[src/rtl/mux_sel_reg_if.sv]
// Bus between the mux_sel_reg and its sources/consumer: packed channel
// sources, single-capture request port, scan control and the captured output.
interface mux_sel_reg_if #(
    parameter int WIDTH    = 8,
    parameter int CHANNELS = 8,
    parameter int SEL_W    = 3
);
    logic [CHANNELS*WIDTH-1:0] din;
    logic [SEL_W-1:0]          sel;
    logic                      req;
    logic                      req_ready;
    logic                      scan;
    logic [WIDTH-1:0]          y;
    logic [SEL_W-1:0]          y_ch;
    logic                      y_err;
    logic                      y_valid;
    logic                      y_ready;
    logic                      scan_busy;
    logic                      scan_done;

    // Handshake: a request transfers on a rising edge where req & req_ready;
    // an output word transfers where y_valid & y_ready. Once raised, y_valid
    // and y/y_ch/y_err stay stable until the word is taken.
    modport master (
        output din, sel, req, scan, y_ready,
        input  req_ready, y, y_ch, y_err, y_valid, scan_busy, scan_done
    );

    modport slave (
        input  din, sel, req, scan, y_ready,
        output req_ready, y, y_ch, y_err, y_valid, scan_busy, scan_done
    );
endinterface

[src/rtl/mux_sel_reg.sv]
// Registered CHANNELS:1 mux with a one-deep output register, valid/ready
// handshake, and a scan mode that captures every channel once, in order.
module mux_sel_reg #(
    parameter int WIDTH    = 8,
    parameter int CHANNELS = 8,
    parameter int SEL_W    = 3
) (
    input  logic         clk,
    input  logic         reset,
    mux_sel_reg_if.slave bus,
    output logic         o_dbg_state
);

    typedef enum logic {
        ST_IDLE = 1'b0,
        ST_SCAN = 1'b1
    } state_t;

    state_t           r_state;
    logic [SEL_W-1:0] r_scan_idx;
    logic [WIDTH-1:0] r_y;
    logic [SEL_W-1:0] r_y_ch;
    logic             r_y_err;
    logic             r_y_valid;
    logic             r_scan_done;

    logic             w_slot_free;
    logic             w_req_fire;
    logic             w_sel_in_range;
    logic             w_scan_last;
    logic [WIDTH-1:0] w_sel_data;
    logic [WIDTH-1:0] w_scan_data;

    // Out-of-range selects match no channel and therefore read as zero.
    always_comb begin
        w_sel_data  = '0;
        w_scan_data = '0;
        for (int k = 0; k < CHANNELS; k++) begin
            if (bus.sel == SEL_W'(k))
                w_sel_data = bus.din[k*WIDTH +: WIDTH];
            if (r_scan_idx == SEL_W'(k))
                w_scan_data = bus.din[k*WIDTH +: WIDTH];
        end
    end

    assign w_slot_free    = !r_y_valid || bus.y_ready;
    assign w_sel_in_range = 32'(bus.sel) < 32'(CHANNELS);
    assign w_scan_last    = (r_scan_idx == SEL_W'(CHANNELS - 1));
    assign w_req_fire     = bus.req && bus.req_ready;

    always_ff @(posedge clk) begin
        if (reset) begin
            r_state     <= ST_IDLE;
            r_scan_idx  <= '0;
            r_y         <= '0;
            r_y_ch      <= '0;
            r_y_err     <= 1'b0;
            r_y_valid   <= 1'b0;
            r_scan_done <= 1'b0;
        end else begin
            r_scan_done <= 1'b0;
            // A consume clears valid; a load in the same cycle overrides it.
            if (r_y_valid && bus.y_ready)
                r_y_valid <= 1'b0;

            case (r_state)
                ST_IDLE: begin
                    if (bus.scan) begin
                        r_state    <= ST_SCAN;
                        r_scan_idx <= '0;
                    end else if (w_req_fire) begin
                        r_y       <= w_sel_data;
                        r_y_ch    <= bus.sel;
                        r_y_err   <= !w_sel_in_range;
                        r_y_valid <= 1'b1;
                    end
                end
                ST_SCAN: begin
                    if (w_slot_free) begin
                        r_y       <= w_scan_data;
                        r_y_ch    <= r_scan_idx;
                        r_y_err   <= 1'b0;
                        r_y_valid <= 1'b1;
                        if (w_scan_last) begin
                            r_state     <= ST_IDLE;
                            r_scan_done <= 1'b1;
                        end else begin
                            r_scan_idx <= r_scan_idx + SEL_W'(1);
                        end
                    end
                end
                default: r_state <= ST_IDLE;
            endcase
        end
    end

    assign bus.req_ready = (r_state == ST_IDLE) && w_slot_free && !bus.scan;
    assign bus.y         = r_y;
    assign bus.y_ch      = r_y_ch;
    assign bus.y_err     = r_y_err;
    assign bus.y_valid   = r_y_valid;
    assign bus.scan_busy = (r_state == ST_SCAN);
    assign bus.scan_done = r_scan_done;
    assign o_dbg_state   = r_state;

endmodule

[src/flat_wrapper.sv]
// flat-port wrapper written by rule: the top's interface ports become plain ports
module mux_sel_reg_flat 
#(
    parameter int WIDTH    = 8,
    parameter int CHANNELS = 8,
    parameter int SEL_W    = 3
)
  (clk, reset, o_dbg_state, bus_din, bus_sel, bus_req, bus_scan, bus_y_ready, bus_req_ready, bus_y, bus_y_ch, bus_y_err, bus_y_valid, bus_scan_busy, bus_scan_done);
  mux_sel_reg_if #(.WIDTH(WIDTH), .CHANNELS(CHANNELS), .SEL_W(SEL_W)) bus_i ();
  input  logic clk;
  input  logic reset;
  output logic o_dbg_state;
  input wire logic [$bits(bus_i.din)-1:0] bus_din;
  input wire logic [$bits(bus_i.sel)-1:0] bus_sel;
  input wire logic [$bits(bus_i.req)-1:0] bus_req;
  input wire logic [$bits(bus_i.scan)-1:0] bus_scan;
  input wire logic [$bits(bus_i.y_ready)-1:0] bus_y_ready;
  output wire logic [$bits(bus_i.req_ready)-1:0] bus_req_ready;
  output wire logic [$bits(bus_i.y)-1:0] bus_y;
  output wire logic [$bits(bus_i.y_ch)-1:0] bus_y_ch;
  output wire logic [$bits(bus_i.y_err)-1:0] bus_y_err;
  output wire logic [$bits(bus_i.y_valid)-1:0] bus_y_valid;
  output wire logic [$bits(bus_i.scan_busy)-1:0] bus_scan_busy;
  output wire logic [$bits(bus_i.scan_done)-1:0] bus_scan_done;
  assign bus_i.din = bus_din;
  assign bus_i.sel = bus_sel;
  assign bus_i.req = bus_req;
  assign bus_i.scan = bus_scan;
  assign bus_i.y_ready = bus_y_ready;
  assign bus_req_ready = bus_i.req_ready;
  assign bus_y = bus_i.y;
  assign bus_y_ch = bus_i.y_ch;
  assign bus_y_err = bus_i.y_err;
  assign bus_y_valid = bus_i.y_valid;
  assign bus_scan_busy = bus_i.scan_busy;
  assign bus_scan_done = bus_i.scan_done;
  mux_sel_reg #(.WIDTH(WIDTH), .CHANNELS(CHANNELS), .SEL_W(SEL_W)) u_core (.clk(clk), .reset(reset), .bus(bus_i), .o_dbg_state(o_dbg_state));
endmodule
[config.mk]
export PLATFORM = asap7
export DESIGN_NAME = mux_sel_reg_flat
export DESIGN_NICKNAME = d
export VERILOG_FILES = /design/src/rtl/mux_sel_reg_if.sv /design/src/rtl/mux_sel_reg.sv /design/src/flat_wrapper.sv
export SDC_FILE = /design/constraint.sdc
export NUM_CORES = 1
export LEC_CHECK = 0
export ABC_AREA = 1
export BUFFER_PORTS_ARGS = -buffer_cell BUFx4_ASAP7_75t_R
export CAP_MARGIN = 10
export CORE_AREA = 1 1 10 10.2
export CORNER = WC
export CTS_CLUSTER_DIAMETER = 50
export DETAILED_ROUTE_END_ITERATION = 7
export DIE_AREA = 0 0 11 11.2
export PLACE_DENSITY = 0.82
export SYNTH_ARGS = -nofsm -noshare
export SYNTH_HDL_FRONTEND = slang
export SYNTH_SLANG_ARGS = --single-unit
[constraint.sdc]
# times in ps, capacitances in fF
create_clock -name clk -period 450 [get_ports clk]
set_input_delay 22.5 -clock clk [delete_from_list [all_inputs] [get_ports clk]]
set_output_delay 22.5 -clock clk [all_outputs]
set_load 2 [all_outputs]
==> results of run 1 <==
[state kept, by name, summed over array words and instances, names as in the netlist]
register              count
u_core.bus.scan_busy      1
u_core.bus.scan_done      1
u_core.bus.y              8
u_core.bus.y_ch           3
u_core.bus.y_valid        1
u_core.r_scan_idx         3
[metrics by stage]
step	setup slack, ps	area (um^2)	hold slack [ps]	instances	util
global placement	47.28	52.33	65.60	514	0.6552
global route	13.28	52.90	0.8086	520	0.6623
CTS	29.13	52.90	3.313	520	0.6623
floorplan	84.40	43.45	35.72	376	-
finish	25.16	52.90	3.364	520	0.6623
detailed placement	38.92	52.33	66.59	514	0.6552
[synth_stat cells, drive strengths merged]
cell type | number | area [um^2]
AOI22 | 3 | 0.4374
OAI21 | 16 | 1.866
OA21 | 16 | 1.633
AND2 | 5 | 0.5540
NOR2 | 41 | 3.937
INV | 68 | 3.281
AND3 | 10 | 0.9914
DFFHQN | 17 | 4.957
TIELO | 1 | 0.04374
NOR3 | 30 | 4.811
NAND3 | 60 | 9.623
AOI21 | 14 | 1.633
NAND2 | 48 | 4.549
OAI22 | 3 | 0.4374
AO21 | 16 | 1.400
AND4 | 5 | 0.5103
BUF | 23 | 2.785
[worst paths after layout]
kind / slack [ps] / cells past startpoint / start / endpoint
max: 25 / 8 / u_core.r_scan_idx[1] / u_core.bus.y[3]
min: 3 / 3 / bus_y_ready / u_core.bus.y_valid
max reg2reg: 25 / 8 / u_core.r_scan_idx[1] / u_core.bus.y[3]
min reg2reg: 97 / 2 / u_core.bus.y[3] / u_core.bus.y[3]
[cell families after synthesis]
| kind of cell | synth area share |
|---|---|
| flip-flops | 0.1141 |
| buffers and inverters | 0.1396 |
| AO/OA/AOI/OAI | 0.1705 |
| AND/OR/NAND/NOR | 0.5748 |
| other | 0.001007 |
[power groups by stage]
stage / Clock [mW] / Combinational (mW) / Sequential [mW]
2_1_floorplan: 0 / 0.0564 / 0.0427
3_3_place_gp: 0 / 0.0789 / 0.0431
3_5_place_dp: 0 / 0.0794 / 0.0432
4_1_cts: 0.0241 / 0.0798 / 0.0417
5_1_grt: 0.0249 / 0.0832 / 0.0419
6_report: 0.0238 / 0.0798 / 0.0417
[critical path, delay by kind of cell, from the launching register on]
| kind | cells | cell delay [ps] |
|---|---|---|
| buffers and inverters | 1 | 55 |
| AOI/OAI and AO/OA | 2 | 45 |
| DFF | 1 | 134 |
| and+or+nand+nor | 5 | 163 |
[routing by layer]
layer  GRT usage  routed length (um)
M2        0.2260                 380
M5       0.02747                  40
M3        0.1940                 451
M6             0                   0
M4       0.02338                  84
M7             0                   0
[layout make-up]
| type | count | area, um^2 | share of cell area |
|---|---|---|---|
| multi-input combinational | 267 | 32.38 | 0.6122 |
| clock buffer | 4 | 0.4228 | 0.007993 |
| timing repair buffer | 97 | 9.871 | 0.1866 |
| tie | 1 | 0.04374 | 0.0008269 |
| sequential | 17 | 4.972 | 0.09399 |
| inverter | 68 | 3.281 | 0.06202 |
| tap | 66 | 1.925 | 0.03638 |
==> metrics.md, run 1 <==
| Metric | Value |
|---|---|
| Clock Sink Count | `17` |
| Highest clock rate | `~2400 MHz` |
| PwrDens | `between 2000 and 3000 nW/um^2` |
| GRT Util Overall | `0.09734` |
| Comb power frac | `0.549` |
| Fillers | `around 450` |
| Placement row count | `33` |
| Max transition margin | `0.3902` |
| Fin crit share | `0.9441` |
| First-pass DRT Iterations | `4` |
| Worst Skew | `around 8.3 ps` |
| Largest net degree at the start of global routing | `33` |
| Most frequent CP cell | `NOR2x1` |
| Die height | `approximately 11 um` |
| PostCTS Resize Cnt | `0` |
| Final Max Tran Viols | `0` |
| Worst path cell trace | `BUFx6f > NOR2x1 > NAND2x2 > OAI21x1 > NOR2x1 > NAND3x1 > NAND2x1 > AOI21x1` |
| Clock Tree Buf Depth | `2` |
| Synth unique cells | `30` |
| Number of top-level pins | `89` |
| GRT overflow | `0` |
| Drt drc | `0` |
| CP Max Fanout | `8` |
| Yosys warnings | `1` |
| Hold Path Class | `in -> reg` |
| Vias in the first global route | `between 3000 and 4000` |
| Via Count | `3441` |
| Total die area | `about 120 um^2` |
| Vias per inst | `6.617` |
| Worst-Margin Slew | `a little under 200 ps` |
| Fraction of layout cells with a size suffix above 1 | `0.3150` |
| GPL Wtd Cong | `approximately 0.57` |
| Nets | `around 530` |
| First-pass GRT wire length | `1.565 mm` |
| # hold bufs at CTS | `2` |
| Maxcap violations | `0` |
| Power Total | `0.1452 mW` |
| Clk network pwr share | `0.164` |
| Mean Syn Cell Area | `~0.12 um^2` |
| Crit end category | `flop` |
| Critical Path AT | `466 ps` |
| Synth Cell Area | `43.45 um^2` |
| Cts bufs inserted | `3` |
| Startpoint Class | `flop` |
| Int Power | `around 0.088 mW` |
| Most common cell after layout, fill and taps aside | `BUFx4` |
| Syn_nets | `about 450` |
| Worst vdd rail ir drop | `1.479 mV` |
| Data required, critical path | `just under 500 ps` |
| Dpl hpwl | `~830 um` |
| Port Buffers | `87` |
| WS Path Type | `reg -> reg` |
| Initial core utilization | `0.5440` |
| Worst-path clk slew | `51 ps` |
| Diode count | `0` |
| Post-CTS setup-driven buffer insertion count | `0` |
| FF+latch count, synth | `17` |
| H-Tree Level Count | `1` |
| CTS tree | `done` |
| Clock root cell | `BUFx2` |
| Crit-path max cell delay | `134 ps` |
| Outcome | `completed` |
| Register area share after synthesis | `0.1141` |
| Final Setup Violations | `0` |
| P_leak | `roughly 590 nW` |
| Core box area | `79.87 um^2` |
| Final ANT Viol Nets | `0` |
| Min Tclk post-route | `between 400 and 500 ps` |
| Worst skew pair latency | `roughly 67 ps` |
| Initial drt markers | `58` |
| WL per Instance | `1.842 um` |
| Most frequent cells in the layout | `87 x BUFx4, 61 x INVx1, 60 x NAND3x1` |
| RSZ-0062 raised after global routing | `no` |
| Setup TNS | `0 ps` |
| Final Hold Viols | `0` |
| Post-Syn Instances | `approximately 380` |
| Sw Ratio | `0.3898` |
| Psw | `0.05660 mW` |
| Synth-to-layout area growth | `21.75%` |
| Die width | `roughly 11 um` |
| WL final | `around 960 um` |
| Worst path slowest cell | `DFFHQNx1` |
| Part of the power in registers | `0.287` |
(Power assumes the default switching activity.)
==> run 2, diff against run 1 <==
==> constraint.sdc (replaced) <==
# times in ps, capacitances in fF
create_clock -name clk -period 450 [get_ports clk]
set_input_delay 90 -clock clk [delete_from_list [all_inputs] [get_ports clk]]
set_output_delay 90 -clock clk [all_outputs]
set_load 2 [all_outputs]
==> run 2 against run 1 <==
Global-route usage down 0.19 points. Non-clock buffer count up 1. Clock skew down 0.12 ps. Power down 0.47%. Critical path type unchanged. Highest routed layer unchanged.
==> metrics.md, run 2 (synthesis results as in run 1) <==
| Metric | Value |
|---|---|
| Number of top-level pins | `89 (unchanged)` |
| WL per Instance | `1.775 um (-3.6%)` |
| Worst path cell trace | `BUFx2 > AND2x4 > NAND3x1 > NAND2x1 > NOR2x1 > NAND3x1 > NAND2x1 > AOI21x1` |
| PwrDens | `2730 nW/um^2 (-0.55%)` |
| Worst-Margin Slew | `188.0 ps (-7.123 ps)` |
| CTS tree | `done` |
| Initial drt markers | `38 (-34%)` |
| Maxcap violations | `0 (unchanged)` |
| Initial core utilization | `0.5440 (unchanged)` |
| Total die area | `123.2 um^2 (unchanged)` |
| Crit-path max cell delay | `131 ps (-3 ps)` |
| Data required, critical path | `491 ps (about the same)` |
| Power Total | `0.1445 mW (-0.47%)` |
| Die width | `11 um (unchanged)` |
| Vias in the first global route | `3340 (+3.5%)` |
| Fin crit share | `0.9530 (+0.008965)` |
| Synth-to-layout area growth | `21.85% (about the same)` |
| Worst skew pair latency | `67 ps (about the same)` |
| Most frequent cells in the layout | `87 x BUFx4, 61 x INVx1, 60 x NAND3x1` |
| Port Buffers | `87 (unchanged)` |
| GPL Wtd Cong | `0.5820 (+3.0%)` |
| WL final | `925 um (-3.4%)` |
| Worst vdd rail ir drop | `1.283 mV (-13%)` |
| Final Hold Viols | `0 (unchanged)` |
| Drt drc | `0 (unchanged)` |
| Dpl hpwl | `807 um (-3.2%)` |
| Min Tclk post-route | `428.9 ps (+4.034 ps)` |
| RSZ-0062 raised after global routing | `no` |
| Max transition margin | `0.4125 (+0.02226)` |
| Worst-path clk slew | `49 ps (-2 ps)` |
| Setup WS pre-CTS | `24.12 ps (-14.80 ps)` |
| Clock Sink Count | `17 (unchanged)` |
| H-Tree Level Count | `1 (unchanged)` |
| Critical Path AT | `470 ps (+4 ps)` |
| Diode count | `0 (unchanged)` |
| Largest net degree at the start of global routing | `33 (unchanged)` |
| Placement row count | `33 (unchanged)` |
| Post-CTS setup-driven buffer insertion count | `0 (unchanged)` |
| Vias per inst | `6.369 (-3.8%)` |
| Worst path slowest cell | `DFFHQNx1` |
| WS Path Type | `reg -> reg` |
| Fraction of layout cells with a size suffix above 1 | `0.3165 (+0.001506)` |
| Most common cell after layout, fill and taps aside | `BUFx4` |
| Crit end category | `flop` |
| Clock Tree Buf Depth | `2 (unchanged)` |
| Max reg flops | `8 (unchanged)` |
| Clock root cell | `BUFx2` |
| Core box area | `79.87 um^2 (unchanged)` |
| GRT overflow | `0 (unchanged)` |
| Final Setup Violations | `0 (unchanged)` |
| GRT Util Overall | `0.09547 (-0.001868)` |
| Highest clock rate | `2332 MHz (-0.94%)` |
| Startpoint Class | `flop` |
| First-pass DRT Iterations | `4 (unchanged)` |
| Die height | `11.20 um (unchanged)` |
| Final worst setup slack | `21.13 ps (-4.034 ps)` |
| Final Max Tran Viols | `0 (unchanged)` |
| Hold WS | `51.39 ps (+48.02 ps)` |
| M4 routed WL | `73 um (-13%)` |
| Via Count | `3318 (-3.6%)` |
| Cts bufs inserted | `3 (unchanged)` |
| First-pass GRT wire length | `1.523 mm (-2.7%)` |
| P_leak | `592.9 nW (-0.14%)` |
| Worst Skew | `8.202 ps (-0.1179 ps)` |
| Final Core Density | `0.6628 (about the same)` |
| CP Max Fanout | `9 (+1)` |
| Routed M2 length | `355 um (-6.6%)` |
| Setup TNS | `0 ps (unchanged)` |
| Final ANT Viol Nets | `0 (unchanged)` |
| # hold bufs at CTS | `0 (-2)` |
| Nets | `528 (+0.19%)` |
| WL M3 | `450 um (-0.22%)` |
| PostCTS Resize Cnt | `0 (unchanged)` |
| Hold Path Class | `in -> reg` |
| Outcome | `completed` |
run 2: cell types whose count changed in the layout (fill, tap and decap cells not counted):
| cell | change |
|---|---|
| BUFx3 | +3 |
| BUFx2 | -1 |
| BUFx6f | -1 |
run 2: stage by stage:
stage | cells | area, um^2
floorplan | 376 | 43.45
global placement | 517 | 52.52
detailed placement | 517 | 52.52
CTS | 521 | 52.94
global route | 521 | 52.94
finish | 521 | 52.94
run 2: path summary, 6_finish.rpt:
kind                            cells past startpoint            endpoint  slack [ps]                 start
worst max register to register                      8     u_core.bus.y[3]          21  u_core.r_scan_idx[0]
worst max-delay path                                8     u_core.bus.y[3]          21  u_core.r_scan_idx[0]
worst min-delay path                                2  u_core.bus.y_valid          51                 reset
worst min register to register                      2  u_core.bus.y_ch[2]          97    u_core.bus.y_ch[2]
run 2: area by class of cell:
cell class,count,area (um^2)
Timing Repair Buffer,98,9.914
Clock buffer,4,0.4228
Sequential cell,17,4.972
Tap cell,66,1.925
Tie cell,1,0.04374
Multi-Input combinational cell,267,32.38
Fill cell,442,26.93
Inverter,68,3.281
run 2: per-layer routing:
layer | share of wire | GRT usage | up-vias
M1 | - | - | 1376
M2 | 0.38 | 0.2086 | 1704
M3 | 0.49 | 0.1976 | 186
M4 | 0.079 | 0.02273 | 52
M5 | 0.049 | 0.03262 | 0
M6 | 0 | 0 | 0
M7 | 0 | 0 | -
run 2: critical path, delay by kind of cell, from the launching register on:
| kind | cells | cell delay, ps |
|---|---|---|
| flip-flops | 1 | 131 |
| AND/OR/NAND/NOR | 6 | 169 |
| buffers and inverters | 1 | 80 |
| AO/OA/AOI/OAI | 1 | 18 |
run 2: report_power, final:
group	internal, mW	switching, mW
registers	0.0393	0.00205
clock network	0.0126	0.0108
logic	0.0362	0.0430
==> run 3, diff against run 2 <==
--- a/config.mk
+++ b/config.mk
@@ -8,12 +8,14 @@
 export ABC_AREA = 1
 export BUFFER_PORTS_ARGS = -buffer_cell BUFx4_ASAP7_75t_R
 export CAP_MARGIN = 10
-export CORE_AREA = 1 1 10 10.2
+export CELL_PAD_IN_SITES_DETAIL_PLACEMENT = 0
+export CELL_PAD_IN_SITES_GLOBAL_PLACEMENT = 1
+export CORE_AREA = 1 1 11 11.2
 export CORNER = WC
 export CTS_CLUSTER_DIAMETER = 50
 export DETAILED_ROUTE_END_ITERATION = 7
-export DIE_AREA = 0 0 11 11.2
-export PLACE_DENSITY = 0.82
+export DIE_AREA = 0 0 12 12.2
+export PLACE_DENSITY_LB_ADDON = 0.1
 export SYNTH_ARGS = -nofsm -noshare
 export SYNTH_HDL_FRONTEND = slang
 export SYNTH_SLANG_ARGS = --single-unit
==> constraint.sdc (replaced) <==
# times in ps, capacitances in fF
create_clock -name clk -period 540 [get_ports clk]
set_input_delay 108 -clock clk [delete_from_list [all_inputs] [get_ports clk]]
set_output_delay 108 -clock clk [all_outputs]
set_load 2 [all_outputs]
==> run 3 against run 2 <==
Global-route usage down 1.3 points. Count of clock-buffer cells in the layout unchanged. Routed wire length up 6.9%. Sequential power down 16%. First-iteration DRC count up 39%. Power down 20%. Critical path depth unchanged. Non-clock buffer count down 3. Cell area down 0.39%. Die area up 19%. Largest power group unchanged. Critical endpoint is now u_core.bus.y[5].
==> metrics.md, run 3 (synthesis results as in run 1) <==
| Metric | Value |
|---|---|
| Outcome | `completed` |
| Diode count | `0 (unchanged)` |
| Core box area | `99.26 um^2 (+24%)` |
| Critical Path Source | `u_core.r_scan_idx[0]` |
| Die width | `12 um (+9.1%)` |
| Setup TNS | `0 ps (unchanged)` |
| Worst skew pair latency | `65 ps (-2 ps)` |
| Synth-to-layout area growth | `21.38%` |
| Critical Path AT | `479 ps (+9 ps)` |
| Worst reg2reg startpoint | `u_core.r_scan_idx[0]` |
| Most crowded layer after global routing | `M2` |
| Dpl hpwl | `868 um (+7.6%)` |
| First-pass DRT Iterations | `6 (+2)` |
| Post-CTS setup-driven buffer insertion count | `0 (unchanged)` |
| CTS tree | `done` |
| WS Path Type | `reg -> reg` |
| Fin crit share | `0.8135 (-0.1395)` |
| Hold Path Class | `in -> reg` |
| Most frequent cells in the layout | `87 x BUFx4, 61 x INVx1, 60 x NAND3x1` |
| Largest net degree at the start of global routing | `26 (-21%)` |
| Number of top-level pins | `89 (unchanged)` |
| GRT Util Overall | `0.08277 (-0.01270)` |
| Worst path slowest cell | `DFFHQNx1` |
| Final Hold Viols | `0 (unchanged)` |
| PwrDens | `2188 nW/um^2 (-20%)` |
| Crit end category | `flop` |
| Worst vdd rail ir drop | `1.267 mV (-1.2%)` |
| Top delay family on crit path | `simple AND/OR/NAND/NOR gates` |
| Final Setup Violations | `0 (unchanged)` |
| P_leak | `583.3 nW (-1.6%)` |
| Startpoint Class | `flop` |
| Worst Skew | `7.469 ps (-0.7327 ps)` |
| Placement row count | `37 (+12%)` |
| Port Buffers | `87 (unchanged)` |
| Clock Sink Count | `17 (unchanged)` |
| PostCTS Resize Cnt | `0 (unchanged)` |
| Maxcap violations | `0 (unchanged)` |
| Most common cell after layout, fill and taps aside | `BUFx4` |
| Fraction of layout cells with a size suffix above 1 | `0.3119 (-0.004537)` |
| Final Core Density | `0.5313 (-0.1315)` |
| Int Power | `0.06852 mW (-22%)` |
| Part of the power in registers | `0.302 (+0.015)` |
| Clock Tree Buf Depth | `2 (unchanged)` |
| Highest clock rate | `2276 MHz (-2.4%)` |
| H-Tree Level Count | `1 (unchanged)` |
| Crit-path max cell delay | `132 ps (about the same)` |
| Drt drc | `0 (unchanged)` |
| First-pass GRT wire length | `1.598 mm (+4.9%)` |
| GRT overflow | `0 (unchanged)` |
| R2r worst-path depth | `8 (unchanged)` |
| # hold bufs at CTS | `0 (unchanged)` |
| Initial drt markers | `53 (+39%)` |
| M4 Usage GRT | `0.01978 (-0.002946)` |
| Number of cells on the critical path | `8 (unchanged)` |
| WL per Instance | `1.880 um (+5.9%)` |
| Max transition margin | `0.4000 (-0.01250)` |
| Sw Ratio | `0.4011 (+0.01494)` |
| Vias in the first global route | `3279 (-1.8%)` |
| End of the critical path | `u_core.bus.y[5]` |
| Initial core utilization | `0.4377 (-0.1063)` |
| Comb power frac | `0.573 (+0.022)` |
| WL final | `989 um (+6.9%)` |
| Clock root cell | `BUFx2` |
| Data required, critical path | `580 ps (+89 ps)` |
| R2r endpoint | `u_core.bus.y[5]` |
| Die height | `12.20 um (+8.9%)` |
| Final Max Tran Viols | `0 (unchanged)` |
| Worst-Margin Slew | `192.0 ps (+4.001 ps)` |
| Worst R2R Setup Slack | `101 ps (+80 ps)` |
| Via Count | `3251 (-2.0%)` |
| Crit path buf inv count | `1 (unchanged)` |
| Final ANT Viol Nets | `0 (unchanged)` |
| CP Max Fanout | `9 (unchanged)` |
| Total die area | `146.4 um^2 (+19%)` |
| Cts bufs inserted | `3 (unchanged)` |
| Hold WS | `73.79 ps (+22.40 ps)` |
| Vias per inst | `6.181 (-3.0%)` |
| RSZ-0062 raised after global routing | `no` |
| Max reg flops | `8 (unchanged)` |
| GPL Wtd Cong | `0.5622 (-3.4%)` |
| Worst-path clk slew | `47 ps (-2 ps)` |
| Nets | `525 (-0.57%)` |
| Worst path cell trace | `BUFx3 > NOR2x2 > NAND2x2 > OAI21x1 > NOR2x1 > NAND3x1 > NAND2x1 > AOI21x1` |
| Clk network pwr share | `0.125 (-0.037)` |
| Psw | `0.04628 mW (-17%)` |
| Min Tclk post-route | `439.3 ps (+10.44 ps)` |
| M2 Usage GRT | `0.1987 (-0.009855)` |
| M3 GRT Util | `0.1622 (-0.03541)` |
run 3: cell type report:
class	count	area (um^2)
fill	608	46.52
tap	74	2.158
clock buffer	4	0.2916
multi-input combinational	267	32.38
timing repair buffer	95	9.608
tie	1	0.04374
sequential	17	4.972
inverter	68	3.281
run 3: power groups by stage:
stage / combinational (mW) / sequential [mW] / clock [mW]
final: 0.0662 / 0.0348 / 0.0144
after global routing: 0.0697 / 0.0350 / 0.0159
after CTS: 0.0667 / 0.0348 / 0.0148
after detailed placement: 0.0665 / 0.0360 / 0
after global placement: 0.0665 / 0.0360 / 0
after floorplan: 0.0471 / 0.0356 / 0
run 3: worst min path at each step:
| stage | from | endpoint | slack, ps | cells past startpoint |
|---|---|---|---|---|
| floorplan | u_core.bus.y[0] | u_core.bus.y[0] | 95 | 2 |
| global placement | u_core.bus.y_ch[2] | u_core.bus.y_ch[2] | 98 | 2 |
| detailed placement | u_core.bus.y[0] | u_core.bus.y[0] | 98 | 2 |
| CTS | reset | u_core.bus.y_valid | 73 | 2 |
| global route | reset | u_core.bus.y_valid | 71 | 2 |
| finish | reset | u_core.bus.y_valid | 74 | 2 |
run 3: worst reg2reg max path, stage by stage, from the launching register on:
cell	delay, ps
DFFHQNx1	132
BUFx3	66
NOR2x2	60
NAND2x2	42
OAI21x1	29
NOR2x1	23
NAND3x1	24
NAND2x1	20
AOI21x1	18
run 3: metal layers:
metal  vias up  wire (um)
M2        1657        422
M6           0          0
M5           0         37
M3         180        454
M1        1370          -
M4          44         75
M7           -          0
run 3: stage by stage:
| stage | worst slack [ps] | cell area [um^2] | total power [mW] | cells |
|---|---|---|---|---|
| 2_1_floorplan | 174.4 | 43.45 | 0.08263 | 376 |
| 3_3_place_gp | 94.50 | 52.44 | 0.1025 | 522 |
| 3_5_place_dp | 89.45 | 52.44 | 0.1025 | 522 |
| 4_1_cts | 99.98 | 52.74 | 0.1163 | 526 |
| 5_1_grt | 85.44 | 52.74 | 0.1205 | 526 |
| 6_report | 100.7 | 52.74 | 0.1154 | 526 |
